**src/rtl/pipe_em_skid_if.sv**
```systemverilog
// ---------------------------------------------------------------------------
// pipe_em_skid_if
// Execute-to-memory pipeline handshake bundle.
//
// Handshake rule (both sides): a transfer happens on a rising clock edge
// exactly when valid and ready are both 1 in the cycle before that edge.
// A source may not withdraw or change its payload based on ready. Ready
// may be 1 while valid is 0.
//
// Signals:
//   validE   : execute stage offers payloadE
//   readyE   : skid buffer can accept payloadE this cycle
//   payloadE : packed execute-stage bundle (PW bits)
//   validM   : payloadM holds a live instruction
//   readyM   : memory stage consumes payloadM this cycle
//   payloadM : packed memory-stage bundle (PW bits)
//
// Modports:
//   master : the pipeline surroundings (drives validE/payloadE/readyM)
//   slave  : the skid buffer itself (drives readyE/validM/payloadM)
// ---------------------------------------------------------------------------
interface pipe_em_skid_if #(
    parameter int WIDTH = 32
);
    localparam int PW = 4 * WIDTH + 12;

    logic          validE;
    logic          readyE;
    logic [PW-1:0] payloadE;
    logic          validM;
    logic          readyM;
    logic [PW-1:0] payloadM;

    modport master (
        output validE,
        output payloadE,
        output readyM,
        input  readyE,
        input  validM,
        input  payloadM
    );

    modport slave (
        input  validE,
        input  payloadE,
        input  readyM,
        output readyE,
        output validM,
        output payloadM
    );
endinterface

```
**src/rtl/pipe_em_skid.sv**
```systemverilog
// ---------------------------------------------------------------------------
// pipe_em_skid
// Two-entry skid buffer sitting between the execute and memory stages.
// Payload layout, MSB to LSB:
//   regwrite[1] resultsrc[2] memwrite[1] immext[WIDTH] aluresult[WIDTH]
//   writedata[WIDTH] rd[5] pcplus4[WIDTH] funct3[3]
// The fields are carried bit-exact; nothing is decoded here.
//
// Ports:
//   clk       : clock, all state changes on posedge
//   rst       : asynchronous active-low reset
//   flush     : synchronous kill of held and incoming entries
//   bus       : E/M handshake bundle (slave side)
//   stall_cnt : saturating count of cycles with validM=1 and readyM=0
//   o_state   : current buffer state (EMPTY=0, FULL=1, SKID=2) for debug
// ---------------------------------------------------------------------------
module pipe_em_skid #(
    parameter int WIDTH = 32,
    parameter int CNT_W = 16
) (
    input  logic             clk,
    input  logic             rst,
    input  logic             flush,
    pipe_em_skid_if.slave    bus,
    output logic [CNT_W-1:0] stall_cnt,
    output logic [1:0]       o_state
);
    localparam int PW = 4 * WIDTH + 12;
    localparam logic [CNT_W-1:0] CNT_MAX = {CNT_W{1'b1}};
    localparam logic [CNT_W-1:0] CNT_ONE = {{(CNT_W-1){1'b0}}, 1'b1};

    typedef enum logic [1:0] {
        EMPTY = 2'd0,  // no entry held
        FULL  = 2'd1,  // main entry only
        SKID  = 2'd2   // main and skid entries
    } state_t;

    state_t          r_state;
    state_t          w_state_nxt;
    logic [PW-1:0]   r_main;
    logic [PW-1:0]   r_skid;
    logic [CNT_W-1:0] r_cnt;

    logic w_accept;
    logic w_consume;
    logic w_load_main;       // main <= payloadE
    logic w_main_from_skid;  // main <= skid
    logic w_load_skid;       // skid <= payloadE
    logic w_stall;

    // readyE depends on registered state only, so there is no
    // combinational path from readyM back to the execute stage.
    assign bus.readyE   = (r_state != SKID);
    assign bus.validM   = (r_state != EMPTY);
    assign bus.payloadM = r_main;
    assign stall_cnt    = r_cnt;
    assign o_state      = r_state;

    assign w_accept  = bus.validE & bus.readyE;
    assign w_consume = bus.validM & bus.readyM;
    assign w_stall   = bus.validM & ~bus.readyM;

    always_comb begin
        w_state_nxt      = r_state;
        w_load_main      = 1'b0;
        w_main_from_skid = 1'b0;
        w_load_skid      = 1'b0;

        if (flush) begin
            // Only the state (i.e. the valid bits) is cleared; payload
            // registers keep whatever they last held.
            w_state_nxt = EMPTY;
        end else begin
            case (r_state)
                EMPTY: begin
                    if (w_accept) begin
                        w_state_nxt = FULL;
                        w_load_main = 1'b1;
                    end
                end
                FULL: begin
                    if (w_accept && w_consume) begin
                        w_load_main = 1'b1;
                    end else if (w_accept) begin
                        w_state_nxt = SKID;
                        w_load_skid = 1'b1;
                    end else if (w_consume) begin
                        w_state_nxt = EMPTY;
                    end
                end
                SKID: begin
                    if (w_consume) begin
                        w_state_nxt      = FULL;
                        w_main_from_skid = 1'b1;
                    end
                end
                default: begin
                    w_state_nxt = EMPTY;
                end
            endcase
        end
    end

    always_ff @(posedge clk or negedge rst) begin
        if (!rst) begin
            r_state <= EMPTY;
            r_main  <= '0;
            r_skid  <= '0;
        end else begin
            r_state <= w_state_nxt;
            if (w_load_main) begin
                r_main <= bus.payloadE;
            end else if (w_main_from_skid) begin
                r_main <= r_skid;
            end
            if (w_load_skid) begin
                r_skid <= bus.payloadE;
            end
        end
    end

    // Stall counter saturates and ignores flush.
    always_ff @(posedge clk or negedge rst) begin
        if (!rst) begin
            r_cnt <= '0;
        end else if (w_stall && (r_cnt != CNT_MAX)) begin
            r_cnt <= r_cnt + CNT_ONE;
        end
    end
endmodule

```
**src/flat_wrapper.sv**
```systemverilog
// flat-port wrapper written by rule: the top's interface ports become plain ports
module pipe_em_skid_flat 
#(
    parameter int WIDTH = 32,
    parameter int CNT_W = 16
)
  (clk, rst, flush, stall_cnt, o_state, bus_validE, bus_payloadE, bus_readyM, bus_readyE, bus_validM, bus_payloadM);
  pipe_em_skid_if #(.WIDTH(WIDTH)) bus_i ();
  input  logic clk;
  input  logic rst;
  input  logic flush;
  output logic [CNT_W-1:0] stall_cnt;
  output logic [1:0] o_state;
  input wire logic [$bits(bus_i.validE)-1:0] bus_validE;
  input wire logic [$bits(bus_i.payloadE)-1:0] bus_payloadE;
  input wire logic [$bits(bus_i.readyM)-1:0] bus_readyM;
  output wire logic [$bits(bus_i.readyE)-1:0] bus_readyE;
  output wire logic [$bits(bus_i.validM)-1:0] bus_validM;
  output wire logic [$bits(bus_i.payloadM)-1:0] bus_payloadM;
  assign bus_i.validE = bus_validE;
  assign bus_i.payloadE = bus_payloadE;
  assign bus_i.readyM = bus_readyM;
  assign bus_readyE = bus_i.readyE;
  assign bus_validM = bus_i.validM;
  assign bus_payloadM = bus_i.payloadM;
  pipe_em_skid #(.WIDTH(WIDTH), .CNT_W(CNT_W)) u_core (.clk(clk), .rst(rst), .flush(flush), .bus(bus_i), .stall_cnt(stall_cnt), .o_state(o_state));
endmodule
```
**config.mk**
```make
export PLATFORM = ihp-sg13g2
export DESIGN_NAME = pipe_em_skid_flat
export DESIGN_NICKNAME = d
export VERILOG_FILES = /design/src/rtl/pipe_em_skid_if.sv /design/src/rtl/pipe_em_skid.sv /design/src/flat_wrapper.sv
export SDC_FILE = /design/constraint.sdc
export NUM_CORES = 1
export LEC_CHECK = 0
export ABC_AREA = 1
export BUFFER_PORTS_ARGS = -buffer_cell sg13g2_buf_2
export CAP_MARGIN = 20
export CORE_MARGIN = 22
export CORE_UTILIZATION = 30
export DETAILED_ROUTE_END_ITERATION = 7
export PLACE_DENSITY_LB_ADDON = 0.1
export SLEW_MARGIN = 5
export SYNTH_ARGS = -nofsm -noshare
export SYNTH_HDL_FRONTEND = slang
export SYNTH_SLANG_ARGS = --single-unit
```
**constraint.sdc**
```tcl
create_clock -name clk -period 1.7 [get_ports clk]
set_clock_uncertainty 0.15 [all_clocks]
set_input_delay 0.085 -clock clk [delete_from_list [all_inputs] [get_ports clk]]
set_output_delay 0.085 -clock clk [all_outputs]
set_load 0.005 [all_outputs]
```
# Word level (Yosys, flattened, before mapping)
# Cells that the tools add are included.
[totals]
reg_bits = 298
[classes]
add_sub_neg = 1
eq_ne = 8
muxes = 19
n_bitwise = 4
n_reduce_logical = 6
[op_table]
columns = ["op", "count"]
rows = [
  ["two-way mux 140 bit", 2],
  ["adder 16 x 1 -> 16 bit, second input constant", 1],
  ["!= test 16 bit, second input constant", 1],
  ["two-way mux 2 bit", 6],
  ["two-way mux 1 bit", 9],
  ["!= test 3 x 2 -> 1 bit, second input constant", 2],
  ["case mux 2 bit (3 select lines)", 1],
  ["!= test 4 x 2 -> 1 bit, second input constant", 1],
  ["AND reduction 4 bit", 1],
  ["nonzero test 2 bit", 2],
  ["bitwise AND 1 bit", 3],
  ["!= test 3 bit, second input constant", 1],
  ["equality test 2 x 1 -> 1 bit, second input constant", 1],
  ["equality test 2 bit, second input constant", 1],
  ["logical AND 1 bit", 2],
  ["zero test 2 bit", 1],
  ["!= test 2 bit, second input constant", 1],
  ["case mux 1 bit (2 select lines)", 1],
  ["inverter 1 bit", 1],
]

# Longest topological paths before layout
# Gate-level depths: netlist of the first run.
[depth]
word_depth = 7
mapped_depth = 12
mapped_depth_nobuf = 11

# Worst setup path before layout of the first run
# No wires, ideal clock.
[synth_timing]
kind = "register -> register"
from = "register u_core.r_cnt[0] (netlist: u_core.stall_cnt[0])"
to = "register u_core.r_cnt[4] (netlist: u_core.stall_cnt[4])"
setup_ns = 0.119
t_arrival_ns = 1.499
setup_slack_ns = -0.068
stages_incl_launch_ff = 13
n_path_buf = 2
path_cell_list = "dfrbpq_1 > nand2_2 > nor3_2 > nand4_1 > nor3_2 > nand3_1 > nor3_2 > nand3_1 > buf_4 > nand2_2 > buf_8 > nand2_2 > nand2_2"
[synth_via]
elab_chain_len = 2
word_cells_on_any_way = 3
classes_between = "add/sub: 1; eq/ne: 1; reduce/logical: 1"
[synth_lines]
columns = ["item", "line", "text"]
rows = [
  ["start: declaration", "pipe_em_skid.sv:42", "logic [CNT_W-1:0] r_cnt;"],
  ["start signal: assignment", "pipe_em_skid.sv:127", "r_cnt <= r_cnt + CNT_ONE;"],
  ["branches (longest 2 deep; another with adder 16 x 1 -> 16 bit)", "n/a", ""],
]
# Several ways; the timed one is not identified.
# A chain may end at the register's enable or synchronous reset.

# Worst setup path in the final report of the first run
[layout_timing]
from = "input flush"
to = "register u_core.r_main[138] (netlist: u_core.bus.payloadM[138])"
[layout_via]
elab_chain_len = 2
word_cells_on_any_way = 4
classes_between = "mux: 3; reduce/logical: 1"
[layout_lines]
columns = ["item", "line", "text"]
rows = [
  ["start: declaration", "flat_wrapper.sv:11", "input logic flush;"],
  ["two-way mux 1 bit", "pipe_em_skid.sv:69", "if (flush) begin"],
  ["two-way mux 140 bit / nonzero test 2 bit (equally long branches)", "n/a", ""],
  ["end signal: assignment", "pipe_em_skid.sv:112", "r_main <= bus.payloadE;"],
  ["end signal: assignment", "pipe_em_skid.sv:114", "r_main <= r_skid;"],
  ["end: declaration", "pipe_em_skid.sv:40", "logic [PW-1:0] r_main;"],
]
# Parallel ways exist; a longest one is shown, timed or not.

==> results of run 1 <==
==> logic make-up after synthesis <==
| kind of cell | after synthesis | synth area share [%] |
|---|---|---|
| AO/OA/AOI/OAI | 565 | 21.36 |
| buffers and inverters | 394 | 9.809 |
| flip-flops | 298 | 60.80 |
| AND/OR/NAND/NOR | 226 | 7.534 |
| XOR/XNOR | 7 | 0.4232 |
| multiplexers | 1 | 0.07557 |
==> flip-flops by register name, summed over array words and instances, names as in the netlist <==
name / count
u_core.r_skid: 140
u_core.bus.payloadM: 140
u_core.stall_cnt: 16
u_core.o_state: 2
==> timing repair <==
item | in CTS | in global routing
setup endpoints to repair | 0 | 80
hold buffers | 146 | 0
gates resized for setup | 0 | 13
hold endpoints to repair | 282 | 0
setup buffers | 0 | 8
==> where the power goes <==
part	switching [mW]	internal (mW)	total, mW
sequential	0.943	13.2	14.1
combinational	1.90	1.91	3.81
clock	2.18	4.28	6.46
==> worst max-delay path: stages <==
cell and delay, ns:
sg13g2_dlygate4sd3_1 0.39, sg13g2_buf_2 0.11, sg13g2_nor2_2 0.08, sg13g2_nand3_1 0.13, sg13g2_dlygate4sd3_1 0.42, sg13g2_o21ai_1 0.08, sg13g2_dlygate4sd3_1 0.37
==> worst max path at each step <==
stage | end | cells after the start | start | slack, ns
3_3_place_gp | u_core.stall_cnt[2] | 11 | u_core.stall_cnt[2] | 0.12
6_report | u_core.bus.payloadM[138] | 7 | flush | 0.04
4_1_cts | u_core.bus.payloadM[138] | 10 | flush | 0.008
2_1_floorplan | u_core.stall_cnt[4] | 12 | u_core.stall_cnt[0] | -0.03
5_1_grt | u_core.stall_cnt[7] | 11 | u_core.stall_cnt[0] | -0.03
3_5_place_dp | u_core.stall_cnt[11] | 11 | u_core.stall_cnt[2] | 0.09
==> metal layers <==
metal / vias up / GRT usage, % / share of wire, %
Metal1: 6342 / - / -
Metal2: 5394 / 16.92 / 51
Metal3: 51 / 12.83 / 49
Metal4: 2 / 0 / 0.72
Metal5: - / 0 / 0.017
==> cells in the final DEF, fill, tap and decap left out, types with 2 or more instances in the layout <==
cell                  Yosys  layout
sg13g2_nor2_2             0       3
sg13g2_buf_4              2      15
sg13g2_a21oi_1          143     143
sg13g2_nand4_1            2       2
sg13g2_buf_8              1      13
sg13g2_dfrbpq_2           0       3
sg13g2_inv_2              1       4
sg13g2_nand3_1           21      21
sg13g2_nand2_2           22      24
sg13g2_nor2b_1            4       4
sg13g2_nor2_1             9       6
sg13g2_nand2_1          162     160
sg13g2_xor2_1             3       3
sg13g2_buf_16             0      50
sg13g2_buf_2              0     342
sg13g2_dfrbpq_1         298     295
sg13g2_inv_1            295     292
sg13g2_xnor2_1            4       4
sg13g2_dlygate4sd3_1      0     146
sg13g2_o21ai_1          421     421
sg13g2_nor3_2             3       4
sg13g2_buf_1             95     186
==> per-stage QoR <==
stage / utilization (%) / setup slack, ns / std cells / cell area [um2] / TNS (ns)
global placement: 35.58 / 0.1209 / 1939 / 28140 / 0
global route: 41.64 / -0.02573 / 2145 / 32930 / -0.1234
floorplan: - / -0.03484 / 1491 / 24020 / -0.3409
finish: 41.64 / 0.04061 / 2145 / 32930 / 0
CTS: 41.49 / 0.008370 / 2137 / 32810 / 0
detailed placement: 35.60 / 0.08828 / 1941 / 28160 / 0
==> final cells by class <==
cell class | instances | share of cell area, %
Clock buffer | 50 | 6.887
Sequential cell | 298 | 44.34
Multi-Input combinational cell | 799 | 21.50
Timing Repair Buffer | 702 | 22.35
Inverter | 296 | 4.914
==> reports/qor.txt, run 1 <==
Maximum ir drop on the vdd rail -> 0.01047 V
Gr usage total -> 7.346%
Critical path endpoint category -> flip-flop
Total Nets Final -> 2,289
Crit start category -> primary input
Slew of the pin with the lowest slew margin -> 0.2513 ns
Metal3 wirelength from detailed routing -> 29.33 mm
Top-count cell post-synth -> sg13g2_o21ai_1
Top cells by instance count after synthesis -> sg13g2_o21ai_1 (421), sg13g2_dfrbpq_1 (298), sg13g2_inv_1 (295), sg13g2_nand2_1 (162), sg13g2_a21oi_1 (143)
Metal2 wire length -> 30.60 mm
TritonCTS clock tree -> done
YS warnings -> 1
Placeable core area -> 79,080 um2
Synthesis-stage register bit count -> 298
Area added between synthesis and finish -> 37.16%
Sequential cell area fraction in the yosys report -> 60.80%
Number of fill cells -> 4,844
Final-layout worst hold slack -> 0.1371 ns
Capturing point of the worst reg2reg path -> u_core.stall_cnt[7]
Flop2flop setup slack -> 0.08 ns
Number of buffers added on ports -> 304
ANT nets after route -> 0
Detailed Route Iter0 Violations -> 380
Final weighted congestion in routability-driven placement -> 0.5578
Maximum number of pins on one net before global-route repair -> 9
Via count of the first global-routing pass -> 12,910
Clock Latency Late Sink -> 0.27 ns
Min-Delay Path Depth -> 2
Dominant cells by area after synthesis -> sg13g2_dfrbpq_1 (61%), sg13g2_o21ai_1 (16%), sg13g2_inv_1 (6.7%), sg13g2_a21oi_1 (5.4%), sg13g2_nand2_1 (4.9%)
Setup repair after global routing missed its margin -> true
Max-fanout violation count -> 0
Tap cell count -> 0
Critical path required time -> 1.70 ns
Routed via count -> 11,790
Half-perimeter wire length after detailed placement -> 46.67 mm
Clock Path Buffers -> 3
Path depth of the worst reg2reg path -> 11
Final Power -> 24.38 mW
Crit Path Max Fanout -> 4
CTS Buf Count -> 47
Leak pwr -> 3122 nW
Wire length reported by the detailed router -> 60.37 mm
Power Density -> 740.3 nW/um2
Share of the clock period used by the worst path -> 97.61%
Synth Instances -> 1,491
Endpoint arrival time on the critical path -> 1.66 ns
Horiz. Die Dim -> 326.9 um
Synthesized net count -> 1,636
Most frequently used flop master after synthesis -> sg13g2_dfrbpq_1
Routed wl Metal4 -> 432 um
RR Startpoint -> u_core.stall_cnt[0]
Unique cell type count in the Yosys netlist -> 21
Fraction of layout instances using a drive strength above 1 -> 21.35%
DIE AREA -> 106,900 um2
Combined area of the multi-input logic cells -> 7082 um2
Synth area leader -> sg13g2_dfrbpq_1
Final Setup Violations -> 0
# Max-Cap Violations -> 0
Ant diodes -> 0
Run status -> completed
Shortest period the worst path allows -> 1.659 ns
Leftover overflow at the end of global routing -> 0
Worst-path clk slew -> 0.02 ns
Sequential cell area in the final layout -> 14,600 um2
Maximum level of the CTS H-tree -> 3
Number of remaining DRC errors -> 0
Slew headroom -> 89.98%
Buffer cell driving the clock tree root -> sg13g2_buf_16
Sinks on the clock net -> 298
Crit path kind -> primary input to flip-flop
Class of the most critical hold timing path -> flip-flop to flip-flop
Min-delay src -> u_core.r_skid[79]
Vias per inst -> 5.496
Chip height -> 326.9 um
Avg Synthesized Cell Area -> 16.10 um2
Global-route wire length before repair -> 91.09 mm
Initial antenna violation count -> 0
Starting density of the core -> 30.36%
Hold endpoint -> u_core.r_skid[79]
Cell area after synthesis -> 24,010 um2
Number of placed I/O pins -> 305
Achievable frequency -> 0.6026 GHz
Row Count -> 74
Area share of the leading cell type in the synthesized netlist -> 60.80%
Average routed wire per standard cell -> 28.15 um
Final Hold Fails -> 0
Final max-slew violation count -> 0
Initial DRT Pass Iterations -> 4
(Power assumes the default switching activity.)
==> inputs of run 2 (changes only) <==
--- a/config.mk
+++ b/config.mk
@@ -6,11 +6,13 @@
 export NUM_CORES = 1
 export LEC_CHECK = 0
 export ABC_AREA = 1
-export BUFFER_PORTS_ARGS = -buffer_cell sg13g2_buf_2
 export CAP_MARGIN = 20
 export CORE_MARGIN = 22
 export CORE_UTILIZATION = 30
+export CTS_BUF_LIST = sg13g2_buf_4 sg13g2_buf_8 sg13g2_buf_16
 export DETAILED_ROUTE_END_ITERATION = 7
+export DONT_BUFFER_PORTS = 1
+export GPL_TIMING_DRIVEN = 0
 export PLACE_DENSITY_LB_ADDON = 0.1
 export SLEW_MARGIN = 5
 export SYNTH_ARGS = -nofsm -noshare
==> run 2 against run 1 <==
  * The run now ends with hold timing, setup timing unresolved
  * Sequential power hardly changed
  * Flip-flop and latch count stayed put
  * First-iteration DRC count is 1.6% lower
  * Sequential share of layout area is 3.8 points higher
  * Utilization is 3.3 points lower
  * Largest cell class unchanged
==> reports/qor.txt, run 2 (synthesis gave the netlist of run 1 again) <==
Run status -> complete, but fails checks (was completed)
Failing checks -> hold timing, setup timing
PnR worst setup slack -> -0.03047 ns (was 0.04061 ns)
Tap cell count -> 0 (unchanged)
Via count of the first global-routing pass -> 12,000 (was 12,910)
Worst slack at placement -> -0.8828 ns (was 0.08828 ns)
Horiz. Die Dim -> 326.9 um (unchanged)
Maximum number of pins on one net before global-route repair -> 255 (was 9)
Buffer cell driving the clock tree root -> sg13g2_buf_16 (unchanged)
Endpoint arrival time on the critical path -> 1.74 ns (was 1.66 ns)
Maximum ir drop on the vdd rail -> 0.008118 V (was 0.01047 V)
Gr usage total -> 8.118% (was 7.346%)
Sinks on the clock net -> 298 (unchanged)
Worst-path clk slew -> 0.03 ns (was 0.02 ns)
CTS Buf Count -> 47 (unchanged)
RR Startpoint -> u_core.stall_cnt[0] (unchanged)
Post-Route Setup TNS -> -0.2296 ns (was 0 ns)
Critical-path cell with the highest stage delay -> sg13g2_dfrbpq_2 (was sg13g2_dlygate4sd3_1)
ANT nets after route -> 0 (unchanged)
Leftover overflow at the end of global routing -> 0 (unchanged)
Placeable core area -> 79,080 um2 (unchanged)
Flop2flop setup slack -> -0.03 ns (was 0.08 ns)
Total Nets Final -> 1,965 (was 2,289)
Number of remaining DRC errors -> 0 (unchanged)
TritonCTS clock tree -> done (unchanged)
Share of the clock period used by the worst path -> 101.8% (was 97.61%)
Global-route wire length before repair -> 96.85 mm (was 91.09 mm)
Crit start category -> flip-flop (was primary input)
Most frequent cells in the layout -> sg13g2_o21ai_1 (421), sg13g2_dfrbpq_1 (292), sg13g2_inv_1 (291) (was sg13g2_o21ai_1 (421), sg13g2_buf_2 (342), sg13g2_dfrbpq_1 (295))
Area added between synthesis and finish -> 26.31% (was 37.16%)
Cell area after layout -> 30,330 um2 (was 32,930 um2)
Starting density of the core -> 30.36% (unchanged)
Vias per inst -> 6.133 (was 5.496)
Max-fanout violation count -> 0 (unchanged)
DIE AREA -> 106,900 um2 (unchanged)
Half-perimeter wire length after detailed placement -> 48.72 mm (was 46.67 mm)
Ant diodes -> 0 (unchanged)
Wire length reported by the detailed router -> 67.62 mm (was 60.37 mm)
Final Setup Violations -> 10 (was 0)
Maximum level of the CTS H-tree -> 3 (unchanged)
Initial DRT Pass Iterations -> 5 (was 4)
Clock Latency Late Sink -> 0.28 ns (was 0.27 ns)
Final-layout worst hold slack -> -0.1827 ns (was 0.1371 ns)
Number of placed I/O pins -> 305 (unchanged)
Average routed wire per standard cell -> 37.13 um (was 28.15 um)
Shortest period the worst path allows -> 1.730 ns (was 1.659 ns)
Leading cell type in the layout, fill and taps excluded -> sg13g2_o21ai_1 (unchanged)
Cells along the critical path -> nand2_2 > nor3_2 > nand4_1 > nor3_2 > nand3_1 > nor3_2 > nand3_1 > buf_4 > buf_4 > buf_8 > nand3_1 > nand2_2 (was dlygate4sd3_1 > buf_2 > nor2_2 > nand3_1 > dlygate4sd3_1 > o21ai_1 > dlygate4sd3_1)
Capturing point of the worst reg2reg path -> u_core.stall_cnt[12] (was u_core.stall_cnt[7])
Detailed Route Iter0 Violations -> 374 (was 380)
Longest individual stage delay on the worst path -> 0.22 ns (was 0.42 ns)
Slew headroom -> 86.54% (was 89.98%)
# Max-Cap Violations -> 0 (unchanged)
Power Density -> 778.9 nW/um2 (was 740.3 nW/um2)
Family with the most delay on the worst path -> simple AND/OR/NAND/NOR gates (was buffers and inverters)
Number of buffers added on ports -> 0 (was 304)
Crit path kind -> flip-flop to flip-flop (was primary input to flip-flop)
Final weighted congestion in routability-driven placement -> 0.5519 (was 0.5578)
Crit Path Max Fanout -> 8 (was 4)
Final max-slew violation count -> 0 (unchanged)
Combined area of the multi-input logic cells -> 7100 um2 (was 7082 um2)
Sequential cell area in the final layout -> 14,610 um2 (was 14,600 um2)
Achievable frequency -> 0.5779 GHz (was 0.6026 GHz)
Clock Path Buffers -> 3 (unchanged)
Routed via count -> 11,170 (was 11,790)
Slew of the pin with the lowest slew margin -> 0.3374 ns (was 0.2513 ns)
Path depth of the worst reg2reg path -> 12 (was 11)
Critical path endpoint category -> flip-flop (unchanged)
Fraction of layout instances using a drive strength above 1 -> 10.10% (was 21.35%)
Final Hold Fails -> 185 (was 0)
Critical path required time -> 1.71 ns (was 1.70 ns)
Chip height -> 326.9 um (unchanged)
Leak pwr -> 3253 nW (was 3122 nW)
Number of fill cells -> 4,955 (was 4,844)
Setup repair after global routing missed its margin -> true (unchanged)
Instance area after placement -> 24,700 um2 (was 28,160 um2)
Class of the most critical hold timing path -> primary input to async pin (was flip-flop to flip-flop)
Worst path bufs/invs -> 3 (was 4)
Initial antenna violation count -> 0 (unchanged)
Row Count -> 74 (unchanged)
## run 2: changes by cell type in the layout (fill, tap and decap cells not counted), moves of 2 or more
cell / previous run / this run
sg13g2_buf_4: 15 / 36
sg13g2_buf_2: 342 / 33
sg13g2_nor2_1: 6 / 4
sg13g2_inv_4: 0 / 2
sg13g2_nand2_2: 24 / 27
sg13g2_buf_1: 186 / 143
sg13g2_nand2_1: 160 / 157
sg13g2_dfrbpq_1: 295 / 292
sg13g2_dfrbpq_2: 3 / 6
sg13g2_buf_8: 13 / 17
sg13g2_nor2_2: 3 / 5
sg13g2_dlygate4sd3_1: 146 / 148
## run 2: worst max-delay path by stage
stage / startpoint / to / slack [ns] / depth (start not counted)
after detailed placement: u_core.o_state[1] / u_core.bus.payloadM[79] / -0.88 / 12
after global routing: u_core.stall_cnt[0] / u_core.stall_cnt[8] / -0.14 / 13
after floorplan: u_core.stall_cnt[0] / u_core.stall_cnt[4] / -0.03 / 12
after global placement: u_core.o_state[1] / u_core.bus.payloadM[40] / -0.51 / 9
after CTS: u_core.stall_cnt[0] / u_core.stall_cnt[12] / -0.08 / 12
final: u_core.stall_cnt[0] / u_core.stall_cnt[12] / -0.03 / 12
## run 2: metal layers
layer	routed length, um	part of all wire (%)	vias to the layer above	global-route usage (%)
Metal1	-	-	5707	-
Metal4	720	1.1	0	0
Metal5	0	0	-	0
Metal2	34790	51	5356	19.20
Metal3	32110	47	105	13.77
## run 2: metrics by stage
step	util, %	hold WS, ns	std cells	power (mW)
2_1_floorplan	-	0.03201	1491	15.64
3_3_place_gp	30.37	0.06299	1491	16.68
3_5_place_dp	31.24	0.06577	1586	16.84
4_1_cts	38.06	0.006112	1815	23.79
5_1_grt	38.35	0.003403	1821	24.63
6_report	38.35	-0.1827	1821	23.62
## run 2: cell type report
type                            count  share of cell area, %
Sequential cell                   298                  48.17
Multi-Input combinational cell    799                  23.41
Buffer                             95                  2.686
Timing Repair Buffer              283                  12.89
Inverter                          296                  5.366
Clock buffer                       50                  7.478
## run 2: what timing repair did
item	CTS	global route
pin swaps	11	9
cloned	0	0
gates resized for setup	130	40
hold endpoints to repair	327	1
setup buffers	38	4
setup endpoints to repair	296	209
hold buffers	147	1
## run 2: power breakdown
group | total (mW) | switching (mW) | internal, mW
clock | 6.54 | 2.25 | 4.28
combinational | 2.64 | 1.40 | 1.23
sequential | 14.4 | 1.27 | 13.2
total | 23.6 | 4.93 | 18.7
## run 2: worst register-to-register path, stage by stage (launching register included)
cell	delay, ns
sg13g2_dfrbpq_2	0.22
sg13g2_nand2_2	0.08
sg13g2_nor3_2	0.10
sg13g2_nand4_1	0.20
sg13g2_nor3_2	0.14
sg13g2_nand3_1	0.14
sg13g2_nor3_2	0.11
sg13g2_nand3_1	0.09
sg13g2_buf_4	0.10
sg13g2_buf_4	0.09
sg13g2_buf_8	0.09
sg13g2_nand3_1	0.05
sg13g2_nand2_2	0.05
==> inputs of run 3 (changes only) <==
--- a/config.mk
+++ b/config.mk
@@ -10,6 +10,7 @@
 export CORE_MARGIN = 22
 export CORE_UTILIZATION = 30
 export CTS_BUF_LIST = sg13g2_buf_4 sg13g2_buf_8 sg13g2_buf_16
+export CTS_CLUSTER_SIZE = 7
 export DETAILED_ROUTE_END_ITERATION = 7
 export DONT_BUFFER_PORTS = 1
 export GPL_TIMING_DRIVEN = 0
==> constraint.sdc (replaced) <==
create_clock -name clk -period 2.06 [get_ports clk]
set_clock_uncertainty 0.15 [all_clocks]
set_input_delay 0.103 -clock clk [delete_from_list [all_inputs] [get_ports clk]]
set_output_delay 0.103 -clock clk [all_outputs]
set_load 0.005 [all_outputs]
==> run 3 against run 2 <==
  * Clock power is 7.8% lower
  * The flow finishes with violations (hold timing)
  * Worst setup slack improved by 0.14 ns
  * Routed wire length decreased by 2.3%
  * First-iteration DRC count fell by 1.6%
  * Maximum frequency fell by 11%
  * Worst hold slack better by 0.033 ns
  * Non-clock buffer count down 23
  * Sequential power down 17%
  * Via count decreased by 2.7%
  * Final area decreased by 0.81%
  * Critical path type unchanged
  * Register-to-register slack improved by 0.14 ns
==> reports/qor.txt, run 3 (synthesis gave the netlist of run 1 again) <==
Run status -> complete, but fails checks (unchanged)
Failing checks -> hold timing (was hold timing, setup timing)
Placed cell count -> 1,586 (unchanged)
Detailed Route Iter0 Violations -> 368 (was 374)
Maximum number of pins on one net before global-route repair -> 266 (was 255)
Shortest period the worst path allows -> 1.952 ns (was 1.730 ns)
Sinks on the clock net -> 298 (unchanged)
Number of buffers added on ports -> 0 (unchanged)
Maximum ir drop on the vdd rail -> 0.01093 V (was 0.008118 V)
Final max-slew violation count -> 0 (unchanged)
Crit start category -> flip-flop (unchanged)
Initial antenna violation count -> 0 (unchanged)
Final weighted congestion in routability-driven placement -> 0.5653 (was 0.5519)
Row Count -> 74 (unchanged)
Startpoint of the worst setup timing path -> u_core.o_state[1] (was u_core.stall_cnt[0])
Slew of the pin with the lowest slew margin -> 0.6611 ns (was 0.3374 ns)
Critical path required time -> 2.07 ns (was 1.71 ns)
Wire length reported by the detailed router -> 66.05 mm (was 67.62 mm)
ANT nets after route -> 0 (unchanged)
Critical path endpoint category -> flip-flop (unchanged)
Leftover overflow at the end of global routing -> 0 (unchanged)
Global-route wire length before repair -> 96.06 mm (was 96.85 mm)
Via count of the first global-routing pass -> 12,000 (about the same)
Final Hold Fails -> 34 (was 185)
Vias per inst -> 6.019 (was 6.133)
Achievable frequency -> 0.5124 GHz (was 0.5779 GHz)
Routed via count -> 10,870 (was 11,170)
TritonCTS clock tree -> done (unchanged)
Buffer cell driving the clock tree root -> sg13g2_buf_16 (unchanged)
Placeable core area -> 79,080 um2 (unchanged)
Ant diodes -> 0 (unchanged)
Power Density -> 665.8 nW/um2 (was 778.9 nW/um2)
RR Startpoint -> u_core.o_state[1] (was u_core.stall_cnt[0])
Crit path kind -> flip-flop to flip-flop (unchanged)
Final Power -> 20.03 mW (was 23.62 mW)
Utilization after layout -> 38.04% (was 38.35%)
CTS Buf Count -> 52 (was 47)
Slew headroom -> 73.63% (was 86.54%)
Metal2 usage in global routing -> 18.58% (was 19.20%)
# Max-Cap Violations -> 0 (unchanged)
Leading cell type in the layout, fill and taps excluded -> sg13g2_o21ai_1 (unchanged)
Average routed wire per standard cell -> 36.57 um (was 37.13 um)
Most frequent cells in the layout -> sg13g2_o21ai_1 (421), sg13g2_dfrbpq_1 (296), sg13g2_inv_1 (294) (was sg13g2_o21ai_1 (421), sg13g2_dfrbpq_1 (292), sg13g2_inv_1 (291))
GR Layer Usage Metal3 -> 13.80% (was 13.77%)
Crit Path Max Fanout -> 6 (was 8)
Half-perimeter wire length after detailed placement -> 48.04 mm (was 48.72 mm)
Tap cell count -> 0 (unchanged)
Max-fanout violation count -> 0 (unchanged)
Share of the clock period used by the worst path -> 94.73% (was 101.8%)
Horiz. Die Dim -> 326.9 um (unchanged)
Fraction of Metal4 tracks used by global routing -> 0% (unchanged)
Leak pwr -> 3261 nW (was 3253 nW)
Clock Latency Late Sink -> 0.28 ns (about the same)
Clock Path Buffers -> 3 (unchanged)
Number of placed I/O pins -> 305 (unchanged)
Cell area after layout -> 30,080 um2 (was 30,330 um2)
Number of remaining DRC errors -> 0 (unchanged)
Starting density of the core -> 30.36% (unchanged)
Fraction of layout instances using a drive strength above 1 -> 8.583% (was 10.10%)
Final-layout worst hold slack -> -0.1493 ns (was -0.1827 ns)
Gr usage total -> 7.988% (was 8.118%)
Instance area after placement -> 24,700 um2 (about the same)
Class of the most critical hold timing path -> primary input to async pin (unchanged)
Chip height -> 326.9 um (unchanged)
Endpoint arrival time on the critical path -> 1.96 ns (was 1.74 ns)
Total Nets Final -> 1,947 (was 1,965)
Initial DRT Pass Iterations -> 4 (was 5)
Global routing's busiest layer -> Metal2 (unchanged)
Area added between synthesis and finish -> 25.29% (was 26.31%)
Maximum level of the CTS H-tree -> 3 (unchanged)
DIE AREA -> 106,900 um2 (unchanged)
Worst-path clk slew -> 0.02 ns (was 0.03 ns)
Number of standard cells in the final layout excluding fillers -> 1,806 (was 1,821)
Final Setup Violations -> 0 (was 10)
==> run 3: per-stage QoR <==
stage                     setup slack (ns)  hold WS [ns]  TNS (ns)
after floorplan                     0.2921       0.05001         0
after global placement             -0.3228       0.08138    -34.68
after detailed placement           -0.6034       0.08185    -81.62
after global routing              -0.04641        0.1377    -1.319
final                               0.1085       -0.1493         0
after CTS                        0.0004619       0.03877         0
==> run 3: worst paths after layout <==
| check | end | slack (ns) | depth (start not counted) |
|---|---|---|---|
| min | u_core.bus.payloadM[32] | -0.15 | 0 |
| max in group asynchronous | u_core.stall_cnt[5] | 0.79 | 4 |
| min in group clk | u_core.r_skid[64] | 0.14 | 2 |
| min reg2reg | u_core.r_skid[64] | 0.14 | 2 |
| max reg2reg | u_core.o_state[0] | 0.11 | 9 |
| max | u_core.o_state[0] | 0.11 | 9 |
==> run 3: power breakdown <==
part / total, mW / internal, mW / switching [mW]
clock: 6.03 / 4.05 / 1.97
sequential: 11.9 / 10.9 / 1.04
combinational: 2.09 / 0.960 / 1.13
==> run 3: per-layer routing <==
layer,up-vias,wire [um]
Metal2,5127,33680
Metal1,5667,-
Metal3,74,31760
Metal4,2,543
Metal5,-,61
==> run 3: final cells by class <==
type,instances,area [um2]
Fill cell,4969,49000
Inverter,296,1615
Timing Repair Buffer,258,3431
Buffer,97,751.2
Clock buffer,58,2609
Sequential cell,298,14600
Multi-Input combinational cell,799,7074
==> run 3: what timing repair did <==
item | 4_1_cts | 5_1_grt
endpoints found under the hold margin | 313 | 7
endpoints found under the setup margin | 242 | 202
cloned | 0 | 0
gates resized for setup | 42 | 41
hold buffers | 150 | 2
pin swaps | 4 | 4
setup buffers | 4 | 2
==> run 3: worst max-delay path, stage by stage (launching register included) <==
cell	delay [ns]
sg13g2_dfrbpq_1	0.23
sg13g2_buf_1	0.16
sg13g2_nand2_1	0.18
sg13g2_nand2_1	0.08
sg13g2_a21oi_1	0.04
sg13g2_nand3b_1	0.11
sg13g2_dlygate4sd3_1	0.41
sg13g2_nand4_1	0.05
sg13g2_nand2_1	0.05
sg13g2_dlygate4sd3_1	0.37
